### src/rtl/panel_debounce.sv
// Front-panel input conditioner: per-channel sync, debounce, polarity fix,
// press/release pulses and optional auto-repeat. Outputs are all registered.

module panel_debounce_ch #(
    parameter int SYNC_STAGES = 2,
    parameter int STABLE      = 50000,
    parameter int RPT_DELAY   = 25_000_000,
    parameter int RPT_PERIOD  = 5_000_000,
    parameter bit POL_BIT     = 1'b0,
    parameter bit RPT_BIT     = 1'b0
) (
    input  logic clk_i,
    input  logic rst_ni,
    input  logic srst_i,
    input  logic raw_i,
    output logic level_o,
    output logic press_o,
    output logic release_o
);
    localparam int CW = $clog2(STABLE) + 1;
    localparam int DW = $clog2(RPT_DELAY) + 1;
    localparam int PW = $clog2(RPT_PERIOD) + 1;
    localparam int RW = (DW > PW) ? DW : PW;

    // Terminal counts are "minus one": the edge that sees this value is the
    // Nth edge, so acceptance/pulse happens on that same edge.
    localparam logic [CW-1:0] STABLE_M1 = CW'(STABLE - 1);
    localparam logic [RW-1:0] DELAY_M1  = RW'(RPT_DELAY - 1);
    localparam logic [RW-1:0] PERIOD_M1 = RW'(RPT_PERIOD - 1);

    typedef enum logic [1:0] {S_IDLE, S_DELAY, S_REPEAT} rpt_state_e;

    logic [SYNC_STAGES-1:0] sync_q;
    logic [CW-1:0]          cnt_q, cnt_d;
    logic [RW-1:0]          rcnt_q;
    logic                   level_q, press_q, release_q;
    rpt_state_e             state_q;
    logic                   s, accept, rise, fall;

    // Synchroniser chain; polarity is corrected before the first flop.
    always_ff @(posedge clk_i or negedge rst_ni) begin
        if (!rst_ni)     sync_q <= '0;
        else if (srst_i) sync_q <= '0;
        else             sync_q <= {sync_q[SYNC_STAGES-2:0], raw_i ^ POL_BIT};
    end

    // Debounce decision: accept once the mismatch has lasted STABLE edges.
    always_comb begin
        s      = sync_q[SYNC_STAGES-1];
        accept = (s != level_q) && (cnt_q == STABLE_M1);
        rise   = accept & s;
        fall   = accept & ~s;
        cnt_d  = cnt_q + CW'(1);
        if (s == level_q || accept) cnt_d = '0;
    end

    // Level, edge pulses and the auto-repeat FSM; a fall beats a repeat pulse.
    always_ff @(posedge clk_i or negedge rst_ni) begin
        if (!rst_ni) begin
            cnt_q     <= '0;
            rcnt_q    <= '0;
            level_q   <= 1'b0;
            press_q   <= 1'b0;
            release_q <= 1'b0;
            state_q   <= S_IDLE;
        end else if (srst_i) begin
            cnt_q     <= '0;
            rcnt_q    <= '0;
            level_q   <= 1'b0;
            press_q   <= 1'b0;
            release_q <= 1'b0;
            state_q   <= S_IDLE;
        end else begin
            cnt_q     <= cnt_d;
            press_q   <= rise;
            release_q <= fall;
            if (accept) level_q <= s;
            case (state_q)
                S_IDLE: begin
                    if (rise && RPT_BIT) begin
                        state_q <= S_DELAY;
                        rcnt_q  <= '0;
                    end
                end
                S_DELAY: begin
                    if (fall) begin
                        state_q <= S_IDLE;
                    end else if (rcnt_q == DELAY_M1) begin
                        press_q <= 1'b1;
                        state_q <= S_REPEAT;
                        rcnt_q  <= '0;
                    end else begin
                        rcnt_q  <= rcnt_q + RW'(1);
                    end
                end
                S_REPEAT: begin
                    if (fall) begin
                        state_q <= S_IDLE;
                    end else if (rcnt_q == PERIOD_M1) begin
                        press_q <= 1'b1;
                        rcnt_q  <= '0;
                    end else begin
                        rcnt_q  <= rcnt_q + RW'(1);
                    end
                end
                default: state_q <= S_IDLE;
            endcase
        end
    end

    assign level_o   = level_q;
    assign press_o   = press_q;
    assign release_o = release_q;
endmodule

module panel_debounce #(
    parameter int             NCH         = 7,
    parameter int             SYNC_STAGES = 2,
    parameter int             STABLE      = 50000,
    parameter logic [NCH-1:0] POL         = '0,
    parameter logic [NCH-1:0] RPT_EN      = '0,
    parameter int             RPT_DELAY   = 25_000_000,
    parameter int             RPT_PERIOD  = 5_000_000
) (
    input  logic           clk_i,
    input  logic           rst_ni,
    input  logic           srst_i,
    input  logic [NCH-1:0] raw_i,
    output logic [NCH-1:0] level_o,
    output logic [NCH-1:0] press_o,
    output logic [NCH-1:0] release_o
);
    // One independent conditioner per channel; no arbitration between them.
    for (genvar i = 0; i < NCH; i++) begin : g_ch
        panel_debounce_ch #(
            .SYNC_STAGES (SYNC_STAGES),
            .STABLE      (STABLE),
            .RPT_DELAY   (RPT_DELAY),
            .RPT_PERIOD  (RPT_PERIOD),
            .POL_BIT     (POL[i]),
            .RPT_BIT     (RPT_EN[i])
        ) u_ch (
            .clk_i     (clk_i),
            .rst_ni    (rst_ni),
            .srst_i    (srst_i),
            .raw_i     (raw_i[i]),
            .level_o   (level_o[i]),
            .press_o   (press_o[i]),
            .release_o (release_o[i])
        );
    end
endmodule

### config.mk
export PLATFORM = ihp-sg13g2
export DESIGN_NAME = panel_debounce
export DESIGN_NICKNAME = d
export VERILOG_FILES = /design/src/rtl/panel_debounce.sv
export SDC_FILE = /design/constraint.sdc
export NUM_CORES = 1
export LEC_CHECK = 0
export BUFFER_PORTS_ARGS = -buffer_cell sg13g2_buf_2
export CAP_MARGIN = 25
export CORE_MARGIN = 22
export CORE_UTILIZATION = 40
export DETAILED_ROUTE_END_ITERATION = 10
export SLEW_MARGIN = 20
export SYNTH_ARGS = -nofsm -noshare
export SYNTH_HDL_FRONTEND = slang
export SYNTH_SLANG_ARGS = --single-unit
### constraint.sdc
create_clock -name clk_i -period 1.9 [get_ports clk_i]
set_clock_uncertainty 0.2 [all_clocks]
set_input_delay 0.38 -clock clk_i [delete_from_list [all_inputs] [get_ports clk_i]]
set_output_delay 0.38 -clock clk_i [all_outputs]
set_load 0.02 [all_outputs]
### Word level (Yosys, flattened, before mapping)

Cells that the tools add are included.
W data, S select, Z words.

| word-level totals | value |
|---|---|
| register bits after elaboration | 350 |
| output and inout bits | 21 |
| logic and storage cells | 378 |

| operators by class | value |
|---|---|
| bitwise gates (word level) | 21 |
| add/sub/neg operators | 14 |
| equality and inequality tests | 84 |
| reductions and logical operators | 49 |
| muxes and demuxes | 161 |

Operators by type and width:

| cell | number |
|---|---|
| $mux W26 | 35 |
| $pmux W26 S2 | 7 |
| $mux W17 | 14 |
| $add A26 B1 Y26 const B | 7 |
| $eq A26 B23 Y1 const B | 7 |
| $eq A26 B25 Y1 const B | 7 |
| $add A17 B1 Y17 const B | 7 |
| $eq A17 B16 Y1 const B | 7 |
| $mux W2 | 35 |
| $mux W1 | 56 |
| $ne A3 B3 Y1 const B | 14 |
| $pmux W2 S3 | 7 |
| $reduce_and A3 Y1 | 14 |
| $ne A4 B2 Y1 const B | 7 |
| $ne A3 B2 Y1 const B | 7 |
| $reduce_bool A3 Y1 | 7 |
| $and A1 B1 Y1 | 14 |
| $eq A2 B1 Y1 const B | 7 |
| $eq A2 B2 Y1 const B | 7 |
| $logic_not A2 Y1 | 7 |
| $ne A2 B2 Y1 const B | 7 |
| $pmux W1 S2 | 7 |
| $reduce_bool A2 Y1 | 7 |
| $eq A1 B1 Y1 | 7 |
| 4 further kinds | 28 |

### Longest topological paths before layout

Gate-level depths: netlist of run 1.

| depth | value |
|---|---|
| word-level depth | 7 |
| gate-level depth with buffers | 9 |
| gate-level depth less buffers | 4 |

### Cells and area by module

A second synthesis of run 1 with hierarchy kept.

| second synthesis, totals | value |
|---|---|
| cells, all modules | 728 |
| area total of the unflattened synthesis | 13450.1 µm² |

Modules (own cells, without submodules):

| module | times used | cells an instance | area each (µm²) |
|---|---|---|---|
| panel_debounce_ch | 7 | 104 | 1921.4 |

### Least setup slack after synthesis of run 1

Ideal clock, no wire load.

| timing | value |
|---|---|
| path kind | reg-to-reg |
| start | register g_ch[2].u_ch.cnt_q[0] |
| end | register g_ch[2].u_ch.cnt_q[13] |
| period minus slack after synthesis | 1430 ps |
| buffers on the path | 3 |
| path slack | 470 ps |
| stages on the path, launching flop included | 8 |
| arrival time | 1110 ps |
| cells stage by stage | dfrbpq_1 -> buf_8 -> and4_1 -> buf_8 -> nand4_1 -> o21ai_1 -> buf_8 -> nor2_2 |

| on the way | value |
|---|---|
| cells in the longest elaborated chain, start to end | 5 |
| elaborated cells on any way between the ends | 6 |
| those cells by class | add/sub: 1; eq/ne: 1; mux: 2; reduce/logical: 2 |

RTL lines:

| element | line | text |
|---|---|---|
| from (decl) | 34 | `logic [CW-1:0] cnt_q, cnt_d;` |
| from (signal assigned) | 74 | `cnt_q <= cnt_d;` |
| parallel branches: the longest is 3 deep, another holds $add A17 B1 Y17 | -- |  |
| $mux W17 (*) | 54 | `if (s == level_q \|\| accept) cnt_d = '0;` |
| $mux W17 (*) | 66 | `end else if (srst_i) begin` |

Mark *: on every way between the ends.
A chain may end at the register's enable or synchronous reset.

### Worst setup path after layout of run 1

| timing | value |
|---|---|
| start | register g_ch[1].u_ch.cnt_q[11] |
| end | register g_ch[1].u_ch.cnt_q[5] |

| on the way | value |
|---|---|
| cells in the longest elaborated chain, start to end | 5 |

RTL lines:

| element | line | text |
|---|---|---|
| from (decl) | 34 |  |
| from (signal assigned) | 74 |  |
| $eq A17 B16 Y1 | 50 | `accept = (s != level_q) && (cnt_q == STABLE_M1);` |
| $logic_and A1 B1 Y1 | 50 |  |
| $logic_or A1 B1 Y1 | 54 |  |
| $mux W17 | 54 |  |
| $mux W17 | 66 |  |

Every way passes these cells.

==> impl_metrics.json, run 1 <==
{
  "hold_viol": 0,
  "grt-ovfl-total": 0,
  "io-pin-count": 31,
  "dp_hpwl_um": 14220,
  "clockBufferDepth": 3,
  "multi_input_area_um2": 5470,
  "synthTopCellsByArea": "dfrbpq_1, xnor2_1, nor2_1",
  "ys_ff_latch": 154,
  "synth_top_area_share_pct": 54.17,
  "crit_fanout": 8,
  "via_per_inst": 6.227,
  "ys_seq_area_share_pct": 54.17,
  "cts_tree": "done",
  "post-route-period-util_pct": 86.29,
  "first_pass_iters": 4,
  "n_fill_cell": 2006,
  "taps": 0,
  "grt_pass1_wl_um": 33000,
  "slew_headroom_pct": 85.53,
  "synth_cell_type_count": 30,
  "insertedDiodeCount": 0,
  "die-width_um": 230.6,
  "worstMarginPinSlew_ns": 0.3628,
  "die_area_um2": 53170,
  "cts_sinks": 154,
  "ant_nets": 0,
  "max_freq_mhz": 609.9,
  "layout.area.seq_um2": 7544,
  "design.core.area_um2": 34500,
  "mostFrequentLayoutCells": "dfrbpq_1, nor2_1, xnor2_1",
  "row_count": 49,
  "end_kind": "flip-flop",
  "gp_congestion": 0.4818,
  "outcome": "finished with violations",
  "h-tree-depth": 5,
  "place_ws_ns": 0.2883,
  "max_cap_viol_count": 0,
  "vdd_drop_max_mv": 6.191,
  "drive_gt1_share_pct": 11.36,
  "grtUsageTotal_pct": 5.102,
  "start_kind": "flip-flop",
  "clock-root-buffer": "buf_8",
  "synth_nets": 805,
  "portBuffers": 30,
  "syn2layout_area_growth_pct": 11.62,
  "grt_antenna_before_repair": 0,
  "vias": 5374,
  "fin_crit_ns": 1.640,
  "yosysWarnings": 1,
  "arrival_ns": 1.69,
  "clk_latency_ns": 0.37,
  "routed_wl_um": 19790,
  "place_area_um2": 13890,
  "finish.utilization_pct": 45.07,
  "syn_area_um2": 13930,
  "power_density_nw_per_um2": 521.5,
  "critPathRequiredTime_ns": 1.95,
  "syn_inst": 795,
  "setup_ws_ns": 0.2604,
  "yosysTopAreaCell": "dfrbpq_1",
  "cellLeakagePower_nw": 1266,
  "dieHeight_um": 230.6,
  "nNetsFinal": 869,
  "critical_path_class": "flip-flop to flip-flop",
  "tns_ns": 0,
  "drc": 0,
  "violations": "max-fanout violations",
  "syn_area_per_cell_um2": 17.52,
  "drv_fanout": 1,
  "initial_core_util_pct": 40.37,
  "clk_pin_slew_worst_paths_ns": 0.02,
  "grt_setup_unrepaired": "false",
  "drt-initial-drc-count": 239,
  "grt_max_degree": 17,
  "finalSetupViolCount": 0,
  "final_common_cell": "dfrbpq_1",
  "numCtsBuffers": 49,
  "holdWs_ns": 0.05567,
  "hp-class": "flip-flop to flip-flop",
  "grt_pass1_vias": 5479,
  "maxSlewViolCount": 0,
  "wire_per_inst_um": 22.93,
  "stdcell_area_um2": 15550
}
==> power by group <==
group / internal, mW / switching, mW
sequential: 4.41 / 0.00857
combinational: 0.0418 / 0.0720
clock: 2.50 / 1.07
total: 6.95 / 1.15
==> final timing paths <==
| kind | startpoint | end | slack (ns) | cells past startpoint |
|---|---|---|---|---|
| max in group asynchronous | rst_ni | g_ch[2].u_ch.press_o | 0.92 | 4 |
| max | g_ch[1].u_ch.cnt_q[11] | g_ch[1].u_ch.cnt_q[5] | 0.26 | 6 |
| min in group asynchronous | rst_ni | g_ch[1].u_ch.cnt_q[4] | 0.19 | 2 |
| max reg2reg | g_ch[1].u_ch.cnt_q[11] | g_ch[1].u_ch.cnt_q[5] | 0.26 | 6 |
| min reg2reg | g_ch[0].u_ch.sync_q[0] | g_ch[0].u_ch.sync_q[1] | 0.06 | 1 |
| min | g_ch[0].u_ch.sync_q[0] | g_ch[0].u_ch.sync_q[1] | 0.06 | 1 |
==> routing by layer <==
metal | vias to the layer above | wire length, µm | part of all wire (%) | track usage, %
Metal1 | 2945 | - | - | -
Metal2 | 2374 | 11000 | 56 | 12.84
Metal3 | 55 | 8556 | 43 | 8.087
Metal4 | 0 | 230 | 1.2 | 0
Metal5 | - | 0 | 0 | 0
==> kinds of logic after synthesis <==
logic type                after synthesis  synth area share (%)
AOI/OAI and AO/OA                      38                 2.566
xor gates and xnor gates              106                 11.05
buffers and inverters                 113                 6.553
DFF                                   154                 54.17
muxes                                   1                0.1303
and+or+nand+nor                       383                 25.53
==> synthesized netlist by cell type (all sizes together) <==
library cell,n
or2,9
xnor2,73
and2,1
o21ai,18
nor2b,22
buf,85
nand2,40
nand3,27
nand2b,8
nand4,44
dfrbpq,154
xor2,33
nor3,40
a221oi,1
nor4,51
nand3b,5
a21o,2
mux2,1
a21oi,17
or3,7
or4,9
inv,28
nor2,112
and4,8
==> flip-flops by register name, indices dropped and copies added, names as in the netlist <==
signal and cells:
g_ch.u_ch.press_o 7, g_ch.u_ch.release_o 7, g_ch.u_ch.cnt_q 119, g_ch.u_ch.sync_q 14, g_ch.u_ch.level_o 7
==> stage by stage <==
stage          total power [mW]  std cells
2_1_floorplan             4.495        795
5_1_grt                   8.333        863
3_3_place_gp              4.559        801
6_report                  8.107        863
3_5_place_dp              4.560        801
4_1_cts                   8.158        863
==> worst max-delay path, stage by stage, from the launching register on <==
cell      delay, ns
dfrbpq_1       0.21
nor4_1         0.26
nand4_1        0.26
o21ai_1        0.15
buf_1          0.19
buf_1          0.18
nor2_1         0.07
==> area by class of cell <==
cell class / count / share of cell area (%)
flip-flops and latches: 154 / 48.53
multi-input cells: 528 / 35.19
clock buffers: 49 / 9.676
repair buffers: 98 / 5.415
inverters: 28 / 0.9804
clock inverters: 6 / 0.2101
==> timing repair <==
| item | in CTS | in global routing |
|---|---|---|
| hold buffers | 7 | 0 |
| gates resized for setup | 0 | 0 |
| endpoints found under the hold margin | 7 | 0 |
| setup buffers | 0 | 0 |
No activity file was read; power rests on OpenSTA's default activity.
==> run 2: changes to the inputs <==
- clock period: 1.9 -> 1.5 ns (I/O delays scaled with it)
==> run 2 against run 1 <==
  * The run still ends with max-fanout violations unresolved
  * Wire length rose by 1.9%
  * Sequential cell count did not move
  * Cell area rose by 1.7%
  * Sequential power rose by 26%
  * Worst hold slack got worse by 0.0025 ns
  * Via count rose by 3.2%
  * Non-clock buffer count rose by 22
  * Sequential share of layout area fell by 0.79 points
  * First-iteration DRC count fell by 1.7%
  * Global-route usage rose by 0.066 points
==> impl_metrics.json, run 2 (synthesized netlist as in run 1, its figures left out) <==
{
  "initial_core_util_pct": 40.37,
  "arrival_ns": 1.46,
  "ant_nets": 0,
  "gp_congestion": 0.4816,
  "maxSlewViolCount": 0,
  "drt-initial-drc-count": 235,
  "p_total_mw": 10.30,
  "clk_latency_ns": 0.37,
  "p_sw_mw": 1.474,
  "tns_ns": 0,
  "post-route-period-util_pct": 94.63,
  "cts_tree": "done",
  "vias": 5548,
  "metal3_length_um": 8845,
  "drt-metal2-wl_um": 11050,
  "critPathRequiredTime_ns": 1.54,
  "drive_gt1_share_pct": 12.09,
  "cts_sinks": 154,
  "power_density_nw_per_um2": 651.5,
  "io-pin-count": 31,
  "insertedDiodeCount": 0,
  "p_comb_share_pct": 1.6,
  "dieHeight_um": 230.6,
  "post_cts_resized": 0,
  "cpMostUsedCell": "nor3_1",
  "routed_wl_um": 20160,
  "hold_viol": 0,
  "outcome": "finished with violations",
  "die_area_um2": 53170,
  "grt-ovfl-total": 0,
  "hp-class": "flip-flop to flip-flop",
  "grt_setup_unrepaired": "false",
  "grt_pass1_vias": 5690,
  "holdWs_ns": 0.05318,
  "cp_cell_sequence": "nor3_1, nand4_1, nor4_2, buf_2, nor3_1",
  "row_count": 49,
  "portBuffers": 30,
  "largest_register": "g_ch.u_ch.cnt_q",
  "clk_pin_slew_worst_paths_ns": 0.03,
  "syn2layout_area_growth_pct": 13.47,
  "worstMarginPinSlew_ns": 0.2883,
  "vdd_drop_max_mv": 9.925,
  "crit_fanout": 8,
  "clock-root-buffer": "buf_8",
  "die-width_um": 230.6,
  "switching_share_pct": 14.32,
  "wire_per_inst_um": 22.78,
  "path_buf_inv": 1,
  "cpPeakStageDelay_ns": 0.29,
  "via_per_inst": 6.269,
  "slew_headroom_pct": 88.50,
  "metal4WireLength_um": 268,
  "finalSetupViolCount": 0,
  "mostFrequentLayoutCells": "dfrbpq_1, nor2_1, xnor2_1",
  "p_int_mw": 8.821,
  "largest_register_ff_count": 119,
  "max_freq_mhz": 704.5,
  "max_cap_viol_count": 0,
  "finish.utilization_pct": 45.81,
  "nNetsFinal": 891,
  "pwr-share-seq_pct": 54.3,
  "start_kind": "flip-flop",
  "grt_pass1_wl_um": 33770,
  "n_fill_cell": 2006,
  "cellLeakagePower_nw": 1251,
  "clockBufferDepth": 3,
  "critical_path_class": "flip-flop to flip-flop",
  "fin_crit_ns": 1.419,
  "top_regs": "g_ch.u_ch.cnt_q (119), g_ch.u_ch.sync_q (14)",
  "cpLargestDelayFamily": "simple AND/OR/NAND/NOR gates",
  "design.core.area_um2": 34500,
  "numCtsBuffers": 49,
  "dp_hpwl_um": 14440,
  "h-tree-depth": 5,
  "clock_power_share_pct": 44.1,
  "violations": "max-fanout violations",
  "drv_fanout": 1,
  "grt_antenna_before_repair": 0,
  "final_common_cell": "dfrbpq_1",
  "taps": 0,
  "grtUsageTotal_pct": 5.168,
  "timing.critical_path.slowest_stage_cell": "nor4_2",
  "grt_max_degree": 17,
  "drc": 0,
  "end_kind": "flip-flop",
  "first_pass_iters": 5
}
[run 2: cell count changes in the layout (fill, tap and decap cells not counted), sizes merged]
cell	before	now
buf	140	159
dlygate4sd3	7	10
[run 2: final timing paths]
path	slack (ns)	from	cells after the start	end
setup / recovery	0.08	g_ch[6].u_ch.cnt_q[7]	5	g_ch[6].u_ch.cnt_q[6]
hold / removal	0.05	g_ch[5].u_ch.sync_q[0]	1	g_ch[5].u_ch.sync_q[1]
setup reg to reg	0.08	g_ch[6].u_ch.cnt_q[7]	5	g_ch[6].u_ch.cnt_q[6]
hold reg to reg	0.05	g_ch[5].u_ch.sync_q[0]	1	g_ch[5].u_ch.sync_q[1]
max in group asynchronous	0.19	rst_ni	5	g_ch[5].u_ch.cnt_q[15]
min in group asynchronous	0.35	rst_ni	2	g_ch[1].u_ch.cnt_q[5]
[run 2: final cells by class]
cell class | instances | area [µm²] | share of cell area, %
Clock buffer | 49 | 1504 | 9.518
Inverter | 28 | 152.4 | 0.9644
Clock inverter | 6 | 32.66 | 0.2067
Sequential cell | 154 | 7544 | 47.74
Multi-Input combinational cell | 528 | 5470 | 34.62
Timing Repair Buffer | 120 | 1100 | 6.958
[run 2: timing repair]
action,CTS,global route
hold buffers,10,0
endpoints found under the hold margin,9,0
setup buffers,0,1
setup endpoints to repair,0,8
[run 2: stage by stage]
stage	instances	worst slack, ns	cell area, µm²
after global placement	818	0.1110	14080
after floorplan	795	0.06981	13930
after CTS	884	0.06791	15790
after detailed placement	819	0.07318	14090
final	885	0.08057	15800
after global routing	885	0.002854	15800
[run 2: worst register-to-register path: cells and delay by family (launching register included)]
family | cells | stage delay [ns]
simple gates | 4 | 0.68
buf+inv | 1 | 0.20
flops | 1 | 0.21
[run 2: metal layers]
metal	vias up	part of all wire [%]	track usage [%]
Metal4	0	1.3	0
Metal1	2972	-	-
Metal3	55	44	8.138
Metal5	-	0	0
Metal2	2521	55	13.07
[run 2: power by group through the flow]
stage / Combinational [mW] / Sequential, mW / Clock, mW
2_1_floorplan: 0.0554 / 5.64 / 0
3_3_place_gp: 0.149 / 5.64 / 0
3_5_place_dp: 0.150 / 5.64 / 0
4_1_cts: 0.167 / 5.59 / 4.60
5_1_grt: 0.182 / 5.59 / 4.78
6_report: 0.163 / 5.59 / 4.54
==> run 3: changes to the inputs <==
- CORE_UTILIZATION: 40 -> 55
- PLACE_DENSITY: unset -> 0.81
==> run 3 against run 2 <==
  * Maximum frequency is 0.47% lower
  * The run still ends with max-fanout violations unresolved
  * Critical path type unchanged
  * Largest power group unchanged
  * Clock-buffer cell count stayed put
  * Cell area hardly changed
  * Highest routed layer unchanged
  * Final cell count is 0.34% lower
  * Die area is 22% lower
  * Global-route usage is 1.9 points higher
  * Combinational power is 4% lower
  * Wire length is 7.7% higher
  * Sequential cell count stayed put
  * Register-to-register slack hardly changed
==> impl_metrics.json, run 3 (synthesized netlist as in run 1, its figures left out) <==
{
  "switching_share_pct": 14.43,
  "hold_viol": 0,
  "gp_congestion": 0.5015,
  "hp-class": "primary input to flip-flop",
  "placed_cells_incl_taps": 814,
  "crit_fanout": 7,
  "slew_headroom_pct": 88.93,
  "final_cell_count_no_fill": 882,
  "post-route-period-util_pct": 95.08,
  "numCtsBuffers": 49,
  "timing.critical_path.slowest_stage_cell": "nand4_1",
  "p_comb_share_pct": 1.5,
  "largest_register": "g_ch.u_ch.cnt_q",
  "cts_sinks": 154,
  "drt-initial-drc-count": 322,
  "metal4WireLength_um": 829,
  "grt_pass1_vias": 5725,
  "cpPeakStageDelay_ns": 0.27,
  "insertedDiodeCount": 0,
  "critPathRequiredTime_ns": 1.54,
  "clockBufferDepth": 3,
  "maxSlewViolCount": 0,
  "pwr-share-seq_pct": 54.3,
  "drive_gt1_share_pct": 13.38,
  "grt_antenna_before_repair": 0,
  "finalSetupViolCount": 0,
  "portBuffers": 30,
  "grt_setup_unrepaired": "false",
  "grt_max_degree": 17,
  "cts_tree": "done",
  "largest_register_ff_count": 119,
  "die-width_um": 203.1,
  "clk_pin_slew_worst_paths_ns": 0.03,
  "mostFrequentLayoutCells": "dfrbpq_1, nor2_1, xnor2_1",
  "arrival_ns": 1.47,
  "top_regs": "g_ch.u_ch.cnt_q (119), g_ch.u_ch.sync_q (14)",
  "taps": 0,
  "clock-root-buffer": "buf_8",
  "stdcell_area_um2": 15790,
  "vdd_drop_max_mv": 3.950,
  "die_area_um2": 41260,
  "dieHeight_um": 203.1,
  "place_area_um2": 14040,
  "io-pin-count": 31,
  "grt-ovfl-total": 0,
  "final_common_cell": "dfrbpq_1",
  "end_kind": "flip-flop",
  "drt-metal2-wl_um": 12300,
  "critical_path_class": "flip-flop to flip-flop",
  "power_density_nw_per_um2": 652.4,
  "initial_core_util_pct": 56.56,
  "syn2layout_area_growth_pct": 13.39,
  "first_pass_iters": 5,
  "max_freq_mhz": 701.2,
  "max_cap_viol_count": 0,
  "nNetsFinal": 888,
  "grt_pass1_wl_um": 35240,
  "cpLargestDelayFamily": "simple AND/OR/NAND/NOR gates",
  "ant_nets": 0,
  "vias": 5814,
  "p_sw_mw": 1.486,
  "via_per_inst": 6.592,
  "metal3_length_um": 8577,
  "cp_cell_sequence": "nand4_1, buf_2, nor4_1, xnor2_1, nor2_1",
  "drv_fanout": 1,
  "clock_power_share_pct": 44.2,
  "worst-path-stages": 5,
  "outcome": "finished with violations",
  "start_kind": "flip-flop",
  "worstMarginPinSlew_ns": 0.2777,
  "row_count": 41,
  "n_fill_cell": 1139,
  "drc": 0,
  "h-tree-depth": 5,
  "routed_wl_um": 21710,
  "path_buf_inv": 1,
  "grtUsageTotal_pct": 7.060,
  "wire_per_inst_um": 24.61,
  "fin_crit_ns": 1.426,
  "tns_ns": 0,
  "violations": "max-fanout violations",
  "holdPathStages": 3,
  "reg2reg_depth": 5,
  "p_int_mw": 8.816,
  "clk_latency_ns": 0.37,
  "dp_hpwl_um": 15720,
  "cellLeakagePower_nw": 656.2,
  "design.core.area_um2": 24620
}
-- run 3: area by class of cell --
class	count	area [µm²]	share of cell area (%)
repair buffers	117	1054	6.675
flip-flops and latches	154	7544	47.77
clock inverters	6	32.66	0.2068
inverters	28	152.4	0.9651
multi-input cells	528	5505	34.86
clock buffers	49	1504	9.524
-- run 3: worst register-to-register path, delay by kind of cell (launching register included) --
family | cells | stage delay, ns
flip-flops | 1 | 0.24
AND/OR/NAND/NOR | 3 | 0.53
XOR/XNOR | 1 | 0.14
buffers and inverters | 1 | 0.19
-- run 3: power by group through the flow --
stage	clock network, mW	logic [mW]	registers (mW)
6_report	4.55	0.157	5.60
5_1_grt	4.79	0.172	5.59
4_1_cts	4.59	0.159	5.60
3_5_place_dp	0	0.147	5.64
3_3_place_gp	0	0.141	5.64
2_1_floorplan	0	0.0554	5.64
-- run 3: routing by layer --
metal,GRT usage [%],vias to the layer above,share of wire (%)
Metal5,0,-,0
Metal4,0,0,3.8
Metal3,10.07,158,40
Metal2,19.23,2691,57
Metal1,-,2965,-
-- run 3: worst paths after layout --
path / start / end / slack (ns)
max reg2reg: g_ch[1].u_ch.cnt_q[0] / g_ch[1].u_ch.cnt_q[12] / 0.07
max in group asynchronous: rst_ni / g_ch[2].u_ch.cnt_q[15] / 0.68
min: srst_i / g_ch[5].u_ch.sync_q[1] / 0.06
min reg2reg: g_ch[4].u_ch.sync_q[0] / g_ch[4].u_ch.sync_q[1] / 0.06
max: g_ch[1].u_ch.cnt_q[0] / g_ch[1].u_ch.cnt_q[12] / 0.07
min in group asynchronous: rst_ni / g_ch[1].u_ch.cnt_q[3] / 0.07
-- run 3: metrics by stage --
step | hold slack (ns) | setup slack, ns | power, mW | util, %
floorplan | 0.04636 | 0.06981 | 5.694 | -
global placement | 0.05366 | 0.1127 | 5.781 | 57.03
detailed placement | 0.05591 | 0.03772 | 5.788 | 57.03
CTS | 0.04707 | 0.03017 | 10.35 | 63.74
global route | 0.06249 | 0.0001152 | 10.56 | 64.14
finish | 0.05867 | 0.07380 | 10.30 | 64.14
-- run 3: timing repair --
item                       4_1_cts  5_1_grt
hold endpoints to repair         7        0
setup buffers                    0        6
setup endpoints to repair        0       48
hold buffers                     7        0
resized for setup                0        7
